===== config.mk =====
export PLATFORM = ihp-sg13g2
export DESIGN_NAME = is_msg_tx
export DESIGN_NICKNAME = d
export VERILOG_FILES = /design/src/rtl/is_msg_tx.sv
export SDC_FILE = /design/constraint.sdc
export NUM_CORES = 1
export LEC_CHECK = 0
export BUFFER_PORTS_ARGS = -buffer_cell sg13g2_buf_1
export CAP_MARGIN = 15
export CORE_UTILIZATION = 33
export DETAILED_ROUTE_END_ITERATION = 7
export SKIP_LAST_GASP = 1
export SLEW_MARGIN = 30
export SYNTH_ARGS = -nofsm -noshare
export SYNTH_HDL_FRONTEND = slang
export SYNTH_SLANG_ARGS = --single-unit

===== constraint.sdc =====
create_clock -name clk_i -period 1.3 [get_ports clk_i]
set_input_delay 0.13 -clock clk_i [delete_from_list [all_inputs] [get_ports clk_i]]
set_output_delay 0.13 -clock clk_i [all_outputs]
set_load 0.05 [all_outputs]

===== src/rtl/is_msg_tx.sv =====
// is_msg_tx: transmit-side message sequencer for the UART controller.
// Streams ROM bytes [start..end] over a valid/ready handshake, then optionally
// the result word as upper-case hex ASCII, MSB nibble first.
// Optional feature macro: IS_MSG_TX_CRLF_EN (adds the CR, LF trailer to every transfer).
module is_msg_tx #(
    parameter int MEM_WIDTH = 8,
    parameter int RES_W     = 16
) (
    input  logic                 clk_i,
    input  logic                 rstn_i,
    input  logic                 start_i,
    input  logic [MEM_WIDTH-1:0] start_addr_i,
    input  logic [MEM_WIDTH-1:0] end_addr_i,
    input  logic                 res_flg_i,
    input  logic [RES_W-1:0]     res_data_i,
    output logic [MEM_WIDTH-1:0] mem_addr_o,
    input  logic [7:0]           mem_data_i,
    output logic                 tx_valid_o,
    output logic [7:0]           tx_data_o,
    input  logic                 tx_rdy_i,
    output logic                 busy_o,
    output logic                 done_o
);

    localparam int NDIG = RES_W / 4;
    localparam int IW   = (NDIG > 1) ? $clog2(NDIG) : 1;
    localparam logic [IW-1:0]        TOP_IDX  = IW'(NDIG - 1);
    localparam logic [IW-1:0]        ONE_IDX  = IW'(1);
    localparam logic [MEM_WIDTH-1:0] ONE_ADDR = MEM_WIDTH'(1);

    typedef enum logic [2:0] {
        S_IDLE,
        S_FETCH,
        S_WAIT,
        S_SEND,
        S_HEX,
`ifdef IS_MSG_TX_CRLF_EN
        S_CR,
        S_LF,
`endif
        S_FIN
    } state_t;

    state_t               r_state;
    logic [MEM_WIDTH-1:0] r_mem_addr;
    logic [MEM_WIDTH-1:0] r_end;
    logic                 r_res_flg;
    logic [RES_W-1:0]     r_res;
    logic [IW-1:0]        r_dig_idx;
    logic                 r_tx_valid;
    logic [7:0]           r_tx_data;
    logic                 r_busy;
    logic                 r_done;

    logic [IW-1:0]        w_idx_dec;
    logic [3:0]           w_nib;
    logic [3:0]           w_nib_nxt;
    logic                 w_accept;

    // Nibble for the digit on display now and for the one that follows it,
    // so a new digit can be presented the cycle right after an accept.
    assign w_idx_dec = r_dig_idx - ONE_IDX;
    assign w_nib     = r_res[{r_dig_idx, 2'b00} +: 4];
    assign w_nib_nxt = r_res[{w_idx_dec, 2'b00} +: 4];
    assign w_accept  = r_tx_valid && tx_rdy_i;

    function automatic logic [7:0] hex_ascii(input logic [3:0] n);
        hex_ascii = (n < 4'd10) ? (8'h30 + {4'h0, n}) : (8'h37 + {4'h0, n});
    endfunction

    // Main sequencer: one state register with all outputs registered alongside it.
    // The payload tail (last ROM byte / last digit / empty range) goes to the
    // CR/LF trailer when it is built, otherwise straight to FIN.
    always_ff @(posedge clk_i or negedge rstn_i) begin
        if (!rstn_i) begin
            r_state    <= S_IDLE;
            r_mem_addr <= '0;
            r_end      <= '0;
            r_res_flg  <= 1'b0;
            r_res      <= '0;
            r_dig_idx  <= '0;
            r_tx_valid <= 1'b0;
            r_tx_data  <= '0;
            r_busy     <= 1'b0;
            r_done     <= 1'b0;
        end else begin
            r_done <= 1'b0;
            case (r_state)
                S_IDLE: begin
                    if (start_i) begin
                        r_mem_addr <= start_addr_i;
                        r_end      <= end_addr_i;
                        r_res_flg  <= res_flg_i;
                        r_res      <= res_data_i;
                        r_dig_idx  <= TOP_IDX;
                        r_busy     <= 1'b1;
                        if (end_addr_i >= start_addr_i) begin
                            r_state <= S_FETCH;
                        end else if (res_flg_i) begin
                            r_state <= S_HEX;
                        end else begin
`ifdef IS_MSG_TX_CRLF_EN
                            r_state <= S_CR;
`else
                            r_state <= S_FIN;
                            r_done  <= 1'b1;
`endif
                        end
                    end
                end
                // ROM read issued on the address latched last cycle.
                S_FETCH: r_state <= S_WAIT;
                S_WAIT: begin
                    r_tx_data  <= mem_data_i;
                    r_tx_valid <= 1'b1;
                    r_state    <= S_SEND;
                end
                S_SEND: begin
                    if (w_accept) begin
                        r_tx_valid <= 1'b0;
                        // End compare happens before the increment, so an end
                        // address at the top of the ROM never wraps to zero.
                        if (r_mem_addr == r_end) begin
                            if (r_res_flg) begin
                                r_state <= S_HEX;
                            end else begin
`ifdef IS_MSG_TX_CRLF_EN
                                r_state <= S_CR;
`else
                                r_state <= S_FIN;
                                r_done  <= 1'b1;
`endif
                            end
                        end else begin
                            r_mem_addr <= r_mem_addr + ONE_ADDR;
                            r_state    <= S_FETCH;
                        end
                    end
                end
                S_HEX: begin
                    if (!r_tx_valid) begin
                        r_tx_data  <= hex_ascii(w_nib);
                        r_tx_valid <= 1'b1;
                    end else if (tx_rdy_i) begin
                        if (r_dig_idx == '0) begin
                            r_tx_valid <= 1'b0;
`ifdef IS_MSG_TX_CRLF_EN
                            r_state    <= S_CR;
`else
                            r_state    <= S_FIN;
                            r_done     <= 1'b1;
`endif
                        end else begin
                            r_dig_idx <= w_idx_dec;
                            r_tx_data <= hex_ascii(w_nib_nxt);
                        end
                    end
                end
`ifdef IS_MSG_TX_CRLF_EN
                S_CR: begin
                    if (!r_tx_valid) begin
                        r_tx_data  <= 8'h0D;
                        r_tx_valid <= 1'b1;
                    end else if (tx_rdy_i) begin
                        r_tx_valid <= 1'b0;
                        r_state    <= S_LF;
                    end
                end
                S_LF: begin
                    if (!r_tx_valid) begin
                        r_tx_data  <= 8'h0A;
                        r_tx_valid <= 1'b1;
                    end else if (tx_rdy_i) begin
                        r_tx_valid <= 1'b0;
                        r_done     <= 1'b1;
                        r_state    <= S_FIN;
                    end
                end
`endif
                // done_o is high during this state; busy_o falls on the way out.
                S_FIN: begin
                    r_busy  <= 1'b0;
                    r_state <= S_IDLE;
                end
                default: begin
                    r_tx_valid <= 1'b0;
                    r_busy     <= 1'b0;
                    r_state    <= S_IDLE;
                end
            endcase
        end
    end

    assign mem_addr_o = r_mem_addr;
    assign tx_valid_o = r_tx_valid;
    assign tx_data_o  = r_tx_data;
    assign busy_o     = r_busy;
    assign done_o     = r_done;

endmodule

---- After elaboration in Yosys (flattened, before gate mapping) ----
Index checks and enable logic that the tools add are counted.
word-level totals
  latch bits .............................. 0
  memories ................................ 0
  output and inout port bits .............. 19
  logic and storage cells ................. 95
  register bits after elaboration ......... 49
  bits in writable memories ............... 0
  bits in read-only memories .............. 0
operators by class
  div/mod/pow operators ................... 0
  equal/unequal tests ..................... 15
  order comparisons ....................... 3
  add/subtract/negate cells ............... 6
  reductions and logical operators ........ 15
  bitwise logic cells ..................... 2
  multipliers ............................. 0
  shift-type cells ........................ 2
  mux-type cells .......................... 42
operator list
  operator               number
  $mux W8                6
  $pmux W8 S2            2
  $shiftx A16 B5 Y4      2
  $add A6 B4 Y7 const A  4
  $mux W3                7
  $mux W1                16
  $pmux W3 S5            1
  $mux W7                2
  $ne A2 B2 Y1 const B   7
  $reduce_and A5 Y1      2
  $add A8 B1 Y8 const B  1
  $eq A8 B8 Y1           1
  $ge A8 B8 Y1           1
  $lt A4 B4 Y1 const B   2
  $mux W2                4
  $eq A3 B2 Y1 const B   2
  $eq A3 B3 Y1 const B   2
  $ne A3 B3 Y1 const B   2
  $reduce_and A2 Y1      3
  $reduce_bool A2 Y1     3
  $pmux W1 S4            1
  $pmux W2 S2            1
  $reduce_and A4 Y1      1
  $reduce_or A4 Y1       1
  other kinds (10)       11

---- Longest topological paths before layout ----
Gate-level depths: netlist (run 1).
  depth after elaboration ................. 8
  mapped depth ............................ 8
  mapped depth without buffers ............ 6

---- Least setup slack after synthesis (run 1) ----
No wires, ideal clock.
  path type ............................... register to register
  start ................................... register r_mem_addr[1] (netlist: mem_addr_o[1])
  end ..................................... register r_mem_addr[1] (netlist: mem_addr_o[1])
  data arrival time ....................... 1192 ps
  slack ................................... -19 ps
  data required time ...................... 1173 ps
  period minus slack after synthesis ...... 1319 ps
  stages on the path, launching flop included .. 8
  cell sequence ........................... dfrbpq_1 > xor2_1 > nor4_1 > a21o_1 > a21oi_2 > buf_2 > o21ai_1 > a22oi_1
on the way
  word-level cells in the longest chain between the ends .. 4
  elaborated cells on any way between the ends .. 7
  those cells by class .................... 1 x add/sub; 2 x eq/ne; 3 x mux; 1 x reduce/logical
ends and longest elaborated chain
  what                      line  text
  start: declaration        45    logic [MEM_WIDTH-1:0] r_mem_addr;
  start signal: assignment  91    r_mem_addr <= start_addr_i;
  start signal: assignment  135   r_mem_addr <= r_mem_addr + ONE_ADDR;
  $add A8 B1 Y8             135
  $mux W8                   123   if (r_mem_addr == r_end) begin
  $mux W8                   119   if (w_accept) begin
  $pmux W8 S2               88    case (r_state)
Parallel ways exist; a longest one is shown, timed or not. The select of a mux whose other input is x is not followed.
A chain may end at the register's enable or synchronous reset.

---- Worst setup path after layout (run 1) ----
  start ................................... register r_dig_idx[0]
  end ..................................... register r_tx_data[1] (netlist: tx_data_o[1])
on the way
  word-level cells in the longest chain between the ends .. 8
  elaborated cells on any way between the ends .. 18
  those cells by class .................... 5 x add/sub; 2 x order compare; 1 x eq/ne; 2 x shift; 6 x mux; 2 x reduce/logical
ends and longest elaborated chain
  what                                                  line  text
  start: declaration                                    49    logic [IW-1:0] r_dig_idx;
  start signal: assignment                              154   r_dig_idx <= w_idx_dec;
  $sub A2 B1 Y2                                         62    assign w_idx_dec = r_dig_idx - ONE_IDX;
  $shiftx A16 B5 Y4                                     64    assign w_nib_nxt = r_res[{w_idx_dec, 2'b00} +: 4];
  $add A6 B4 Y7 / $lt A4 B4 Y1 (equally long branches)  68    hex_ascii = (n < 4'd10) ? (8'h30 + {4'h0, n}) : (8'h37 + {4'h0, n});
  $mux W7                                               68
  $mux W8                                               145   if (r_dig_idx == '0) begin
  $mux W8                                               144   end else if (tx_rdy_i) begin
  $mux W8                                               141   if (!r_tx_valid) begin
  $pmux W8 S2                                           88
  end signal: assignment                                114   r_tx_data <= mem_data_i;
  end signal: assignment                                142   r_tx_data <= hex_ascii(w_nib);
  end signal: assignment                                155   r_tx_data <= hex_ascii(w_nib_nxt);
  end: declaration                                      51    logic [7:0] r_tx_data;
Parallel ways exist; a longest one is shown, timed or not. The select of a mux whose other input is x is not followed.

==> results of run 1 <==
[logic make-up (layout without fill, tap and decap cells)]
group / after synthesis / in the layout / share of synthesized area, %
AND/OR/NAND/NOR: 85 / 85 / 14.3
XOR/XNOR: 10 / 10 / 2.77
multiplexers: 41 / 41 / 17.3
flip-flops: 49 / 49 / 45.7
AO/OA/AOI/OAI: 73 / 73 / 13.8
buffers and inverters: 31 / 141 / 6.12
[critical path, cell delays in order, from the launching register on]
cell and delay [ns]:
dfrbpq_2 0.21, buf_16 0.09, mux4_1 0.22, buf_1 0.09, nor2b_1 0.08, mux2_1 0.11
mux2_1 0.12, mux2_1 0.11, mux2_1 0.11
[area by class of cell]
| class | count | area share [%] |
|---|---|---|
| inverters | 17 | 1.51 |
| repair buffers | 108 | 14.8 |
| multi-input cells | 209 | 41.6 |
| clock inverters | 7 | 0.623 |
| flip-flops and latches | 49 | 39.4 |
| clock buffers | 9 | 2.14 |
[power breakdown]
group,internal [mW],switching (mW)
logic,1.08,1.23
clock network,0.272,0.358
registers,2.87,0.334
[synth_stat cells]
| library cell | number | area [um^2] |
|---|---|---|
| mux2_1 | 31 | 562 |
| nor3_1 | 6 | 54.4 |
| or2_1 | 3 | 27.2 |
| mux4_1 | 8 | 305 |
| nand3b_1 | 1 | 12.7 |
| buf_16 | 2 | 90.7 |
| nor4_1 | 2 | 21.8 |
| and4_1 | 1 | 14.5 |
| dfrbpq_1 | 49 | 2400 |
| nand2_2 | 1 | 10.9 |
| nor2b_1 | 10 | 90.7 |
| or3_1 | 2 | 25.4 |
| nand4_1 | 1 | 10.9 |
| mux2_2 | 2 | 39.9 |
| buf_1 | 6 | 43.5 |
| and2_1 | 5 | 45.4 |
| nor2_2 | 2 | 21.8 |
| buf_4 | 2 | 29.0 |
| a22oi_1 | 10 | 108 |
| nand2_1 | 19 | 138 |
| buf_8 | 2 | 47.2 |
| inv_1 | 17 | 92.5 |
| a21oi_2 | 1 | 14.5 |
| o21ai_1 | 38 | 345 |
| a21o_1 | 5 | 63.5 |
| nand3_1 | 8 | 72.6 |
| nand2b_1 | 13 | 118 |
| a21oi_1 | 15 | 136 |
| xor2_1 | 10 | 145 |
| and3_1 | 1 | 12.7 |
| buf_2 | 2 | 18.1 |
| nor2_1 | 10 | 72.6 |
| a221oi_1 | 4 | 58.1 |
[routing by layer]
| layer | GRT usage [%] | up-vias | routed length, um | share of wire (%) |
|---|---|---|---|---|
| Metal4 | 0 | 0 | 233 | 2.2 |
| Metal5 | 0 | - | 0 | 0 |
| Metal1 | - | 1291 | - | - |
| Metal3 | 8.31 | 44 | 4410 | 42 |
| Metal2 | 14.0 | 1077 | 5740 | 55 |
[what timing repair did]
item / CTS / global route
setup buffers: 1 / 9
gates resized for setup: 0 / 6
hold buffers: 0 / 0
endpoints found under the setup margin: 1 / 13
pin swaps: 1 / 2
[through the flow]
stage                     setup TNS (ns)  area, um^2
final                                  0        6110
after global routing             -0.0580        6110
after CTS                              0        6010
after detailed placement         -0.0119        5830
after global placement                 0        5830
after floorplan                        0        5250
[sequential cells by signal, indices dropped and copies added (netlist names), 2 cells and up]
register	flops
tx_data_o	8
r_state	3
r_end	8
r_dig_idx	2
mem_addr_o	8
r_res	16
[how the worst max path moves through the flow]
stage                   from            end  cells after the start
2_1_floorplan  mem_addr_o[4]  mem_addr_o[1]                      7
3_3_place_gp    r_dig_idx[0]   tx_data_o[1]                      7
3_5_place_dp    r_dig_idx[0]   tx_data_o[0]                      7
4_1_cts         r_dig_idx[0]   tx_data_o[0]                      7
5_1_grt         r_dig_idx[0]   tx_data_o[0]                      7
6_report        r_dig_idx[0]   tx_data_o[1]                      8
==> flow_summary.yaml, run 1 <==
placed_design:
  place_inst: 373
  place_congestion: 0.481
  io_buffers: 63
  hpwl_um: 8330
  post-place-ws_ns: -0.0119
clock_network:
  cts_tree: "done"
  cts.sinks: 49
  clkSlewWorstSetupHoldPaths_ns: 0.06
  cts_buffer_depth: 2
  clk_latency_ns: 0.24
  cts-root-buf: "buf_4"
  numCtsBuffers: 9
  htreeDepth: 3
yosys:
  syn_inst: 289
  yosysSeqAreaShare_pct: 45.7
  ys.warnings.count: 1
  syn-num-nets: 334
  ys_seq_elements: 49
  synthesis.area_mm2: 0.00525
  synth.avg_cell_area_um2: 18.2
  yosys.cell_types.count: 33
min_path:
  holdPathEnd: "tx_data_o[7]"
  min_path_cells: 3
  hold_path_class: "input port to register"
  hold_start: "mem_data_i[7]"
critical_path:
  r2r_cells: 8
  cp_max_fo: 8
  crit_required_ns: 1.43
  start_kind: "register"
  crit_type: "register to register"
  r2r-end: "tx_data_o[1]"
  reg2reg_from: "r_dig_idx[0]"
  worstPathArrival_ns: 1.39
  regToRegSetupSlack_ns: 0.05
  cp-end-kind: "register"
timing:
  fin_crit_ns: 1.25
  fmax_mhz: 799
  worst_pin_slew_ns: 0.273
  hold-worst-slack_ns: 0.0551
  fin_crit_sh_pct: 96.3
  setup_viol: 0
  relSlewSlack_pct: 89.1
  slew_violations: 0
  setup_slack_ns: 0.0478
  drv_fanout: 0
  skew_ns: 0.0118
  hold_viol: 0
  rsz0062_at_grt: "true"
finish:
  drive_above_1_share_pct: 7.77
  regArea_mm2: 0.00241
  num-fill-cells: 967
  layout_commonest_cell: "buf_1"
  area_delta_synth_final_pct: 16.5
  multi_input_comb_area_mm2: 0.00254
  diodes: 0
  nets: 439
  fin_cells: 399
  final_util_pct: 40.2
  final_cell_mix: "buf_1, dfrbpq_1, o21ai_1"
global_route:
  grt_max_degree: 9
  grt_pass1_vias: 2540
  grt_overflow: 0
  grt_pass1_wl_um: 16100
  grt.total_usage_pct: 5.42
  antenna_found_initial: 0
floorplan:
  core-area_mm2: 0.0152
  die_h_um: 161
  rows: 32
  floorplan.initialDensity_pct: 34.5
  nWellTaps: 0
  dieArea_mm2: 0.0260
  boundaryPins: 64
  die_w_um: 161
power:
  vdd_drop_max_uv: 11400
  p_leak_nw: 594
  powerDensity_mw_per_mm2: 1000
  power.total_mw: 6.14
routing:
  first_pass_iters: 4
  antenna_left: 0
  vias: 2412
  routed_wl_um: 10400
  via_per_inst: 6.05
  post_drt_wl_per_cell_um: 26.0
  drc: 0
  drt_iter0_markers: 126
job:
  cap_violations: 0
outcome:
  status: "finished clean"
Note: power is estimated with default switching activity, not from simulation.
==> inputs of run 2 (changes only) <==
- ABC_AREA: unset -> 1
==> flow_summary.yaml, run 2 <==
outcome:
  status: "finished clean"
routing:
  via_per_inst: 5.68
  routed_wl_um: 10900
  vias: 2714
  post_drt_wl_per_cell_um: 22.8
  drt_iter0_markers: 167
  antenna_left: 0
  drc: 0
  first_pass_iters: 4
power:
  switching_share_pct: 37.1
  p_clk_share_pct: 9.0
  power.total_mw: 6.93
  p_leak_nw: 618
  p_comb_share_pct: 42.4
  powerDensity_mw_per_mm2: 1130
  p_switching_mw: 2.57
  intPower_mw: 4.36
  p_seq_share_pct: 48.6
  vdd_drop_max_uv: 14300
placed_design:
  place_congestion: 0.525
  io_buffers: 63
  hpwl_um: 9070
  dpl_cell_area_mm2: 0.00593
yosys:
  synthesis.area_mm2: 0.00529
  yosysSeqAreaShare_pct: 45.3
  synth_common_cells: "nand2_1, dfrbpq_1, a21oi_1, nor2_1, inv_1"
  ys.warnings.count: 1
  synth_top_area_cell: "dfrbpq_1"
  yosys.area.top_type_share_pct: 45.3
  synth_compound_area_share_pct: 14.7
  yosys.area_share.simple_pct: 24.6
  syn_inst: 374
  syn-num-nets: 419
  synth_comb_area_leader: "simple AND/OR/NAND/NOR gates"
  synth.avg_cell_area_um2: 14.2
  muxShareOfSynthArea_pct: 4.80
  ys_top_cells_by_area: "dfrbpq_1, nand2_1, a21oi_1, nor2_1, mux2_1"
  ys_seq_elements: 49
  synthFlopType: "dfrbpq_1"
  yosys.cell_types.count: 29
  synth-xor-area-share_pct: 2.47
  synth.most_common_cell: "nand2_1"
clock_network:
  cts_buffer_depth: 2
  cts.sinks: 49
  cts-root-buf: "buf_4"
  clk_latency_ns: 0.24
  postCtsHoldBufs: 0
  htreeDepth: 3
  cts_tree: "done"
  clkSlewWorstSetupHoldPaths_ns: 0.05
  numCtsBuffers: 9
timing:
  hold_viol: 0
  rsz0062_at_grt: "true"
  skew_ns: 0.00877
  fin_crit_ns: 1.21
  drv_fanout: 0
  slew_violations: 0
  fin_crit_sh_pct: 92.8
  fmax_mhz: 829
  setup_viol: 0
  worst_pin_slew_ns: 0.245
  relSlewSlack_pct: 90.2
critical_path:
  worstPathArrival_ns: 1.32
  crit_type: "register to register"
  cp-end-kind: "register"
  crit_required_ns: 1.42
  start_kind: "register"
  regToRegSetupSlack_ns: 0.09
  cp_max_fo: 8
floorplan:
  dieArea_mm2: 0.0261
  boundaryPins: 64
  core-area_mm2: 0.0157
  nWellTaps: 0
  die_w_um: 162
  rows: 33
  die_h_um: 162
  floorplan.initialDensity_pct: 33.6
min_path:
  hold_path_class: "input port to register"
global_route:
  grt_overflow: 0
  grt_pass1_vias: 2757
  antenna_found_initial: 0
  grt_pass1_wl_um: 17000
  grt_max_degree: 9
  grt.total_usage_pct: 5.73
finish:
  top_register: "r_res"
  final_util_pct: 39.1
  nets: 518
  final_cell_mix: "buf_1, nand2_1, inv_1"
  diodes: 0
  drive_above_1_share_pct: 10.7
  design_area_mm2: 0.00615
  area_delta_synth_final_pct: 16.2
  largest_reg_flops: 16
  layout_commonest_cell: "buf_1"
job:
  cap_violations: 0
## run 2: cell count changes after synthesis, sizes merged, moves of 6 or more
cell,previous run,this run
nand3,8,16
mux2,33,14
a21oi,16,47
nand2,20,77
xor2,10,4
nor2b,10,1
o21ai,38,27
nand2b,13,3
nor2,12,47
inv,17,51
mux4,8,0
buf,14,8
## run 2: power groups by stage
stage / clock [mW] / sequential [mW] / combinational, mW
global route: 0.698 / 3.44 / 3.26
global placement: 0 / 3.39 / 2.81
floorplan: 0 / 3.75 / 1.75
finish: 0.623 / 3.37 / 2.93
CTS: 0.635 / 3.38 / 2.87
detailed placement: 0 / 3.40 / 2.86
## run 2: final cells by class
| cell class | instances | area [um^2] |
|---|---|---|
| Sequential cell | 49 | 2400 |
| Fill cell | 1043 | 9590 |
| Clock buffer | 9 | 131 |
| Clock inverter | 7 | 38.1 |
| Inverter | 51 | 312 |
| Timing Repair Buffer | 96 | 777 |
| Multi-Input combinational cell | 266 | 2490 |
## run 2: stage by stage
step	TNS [ns]	hold slack, ns	std cells	worst slack, ns
2_1_floorplan	0	0.227	374	0.0972
3_3_place_gp	0	0.278	458	0.102
3_5_place_dp	0	0.287	458	0.0631
4_1_cts	0	0.0460	474	0.0405
5_1_grt	-0.0134	0.0364	478	-0.0134
6_report	0	0.0510	478	0.0941
## run 2: cells by family after synthesis
| family | Yosys count |
|---|---|
| buf+inv | 59 |
| flops | 49 |
| compound gates | 83 |
| xor+xnor | 9 |
| mux | 14 |
| simple gates | 160 |
## run 2: timing repair
item | 4_1_cts | 5_1_grt
setup buffers | 0 | 4
resized for setup | 0 | 8
setup endpoints to repair | 0 | 17
## run 2: worst max-delay path, cell delays in order (launching register included)
cell and delay (ns):
dfrbpq_1 0.24, inv_2 0.11, nor2_1 0.14, a21oi_1 0.13, nand2_2 0.07, nand2_2 0.07
a21oi_1 0.09, nand2_2 0.10, o21ai_1 0.06, o21ai_1 0.08
## run 2: routing by layer
metal | up-vias | wire, um | GRT usage (%)
Metal2 | 1197 | 5620 | 14.0
Metal4 | 0 | 274 | 0
Metal1 | 1459 | - | -
Metal3 | 58 | 5000 | 9.45
Metal5 | - | 0 | 0
## run 2: worst paths after layout
path                                    start           end  depth (start not counted)
worst max-delay path             r_dig_idx[1]  tx_data_o[6]                          9
worst max register to register   r_dig_idx[1]  tx_data_o[6]                          9
worst min register to register   tx_data_o[4]  tx_data_o[4]                          2
worst min-delay path            res_data_i[9]      r_res[9]                          3
min in group asynchronous              rstn_i        done_o                          1
max in group asynchronous              rstn_i      r_res[1]                          2
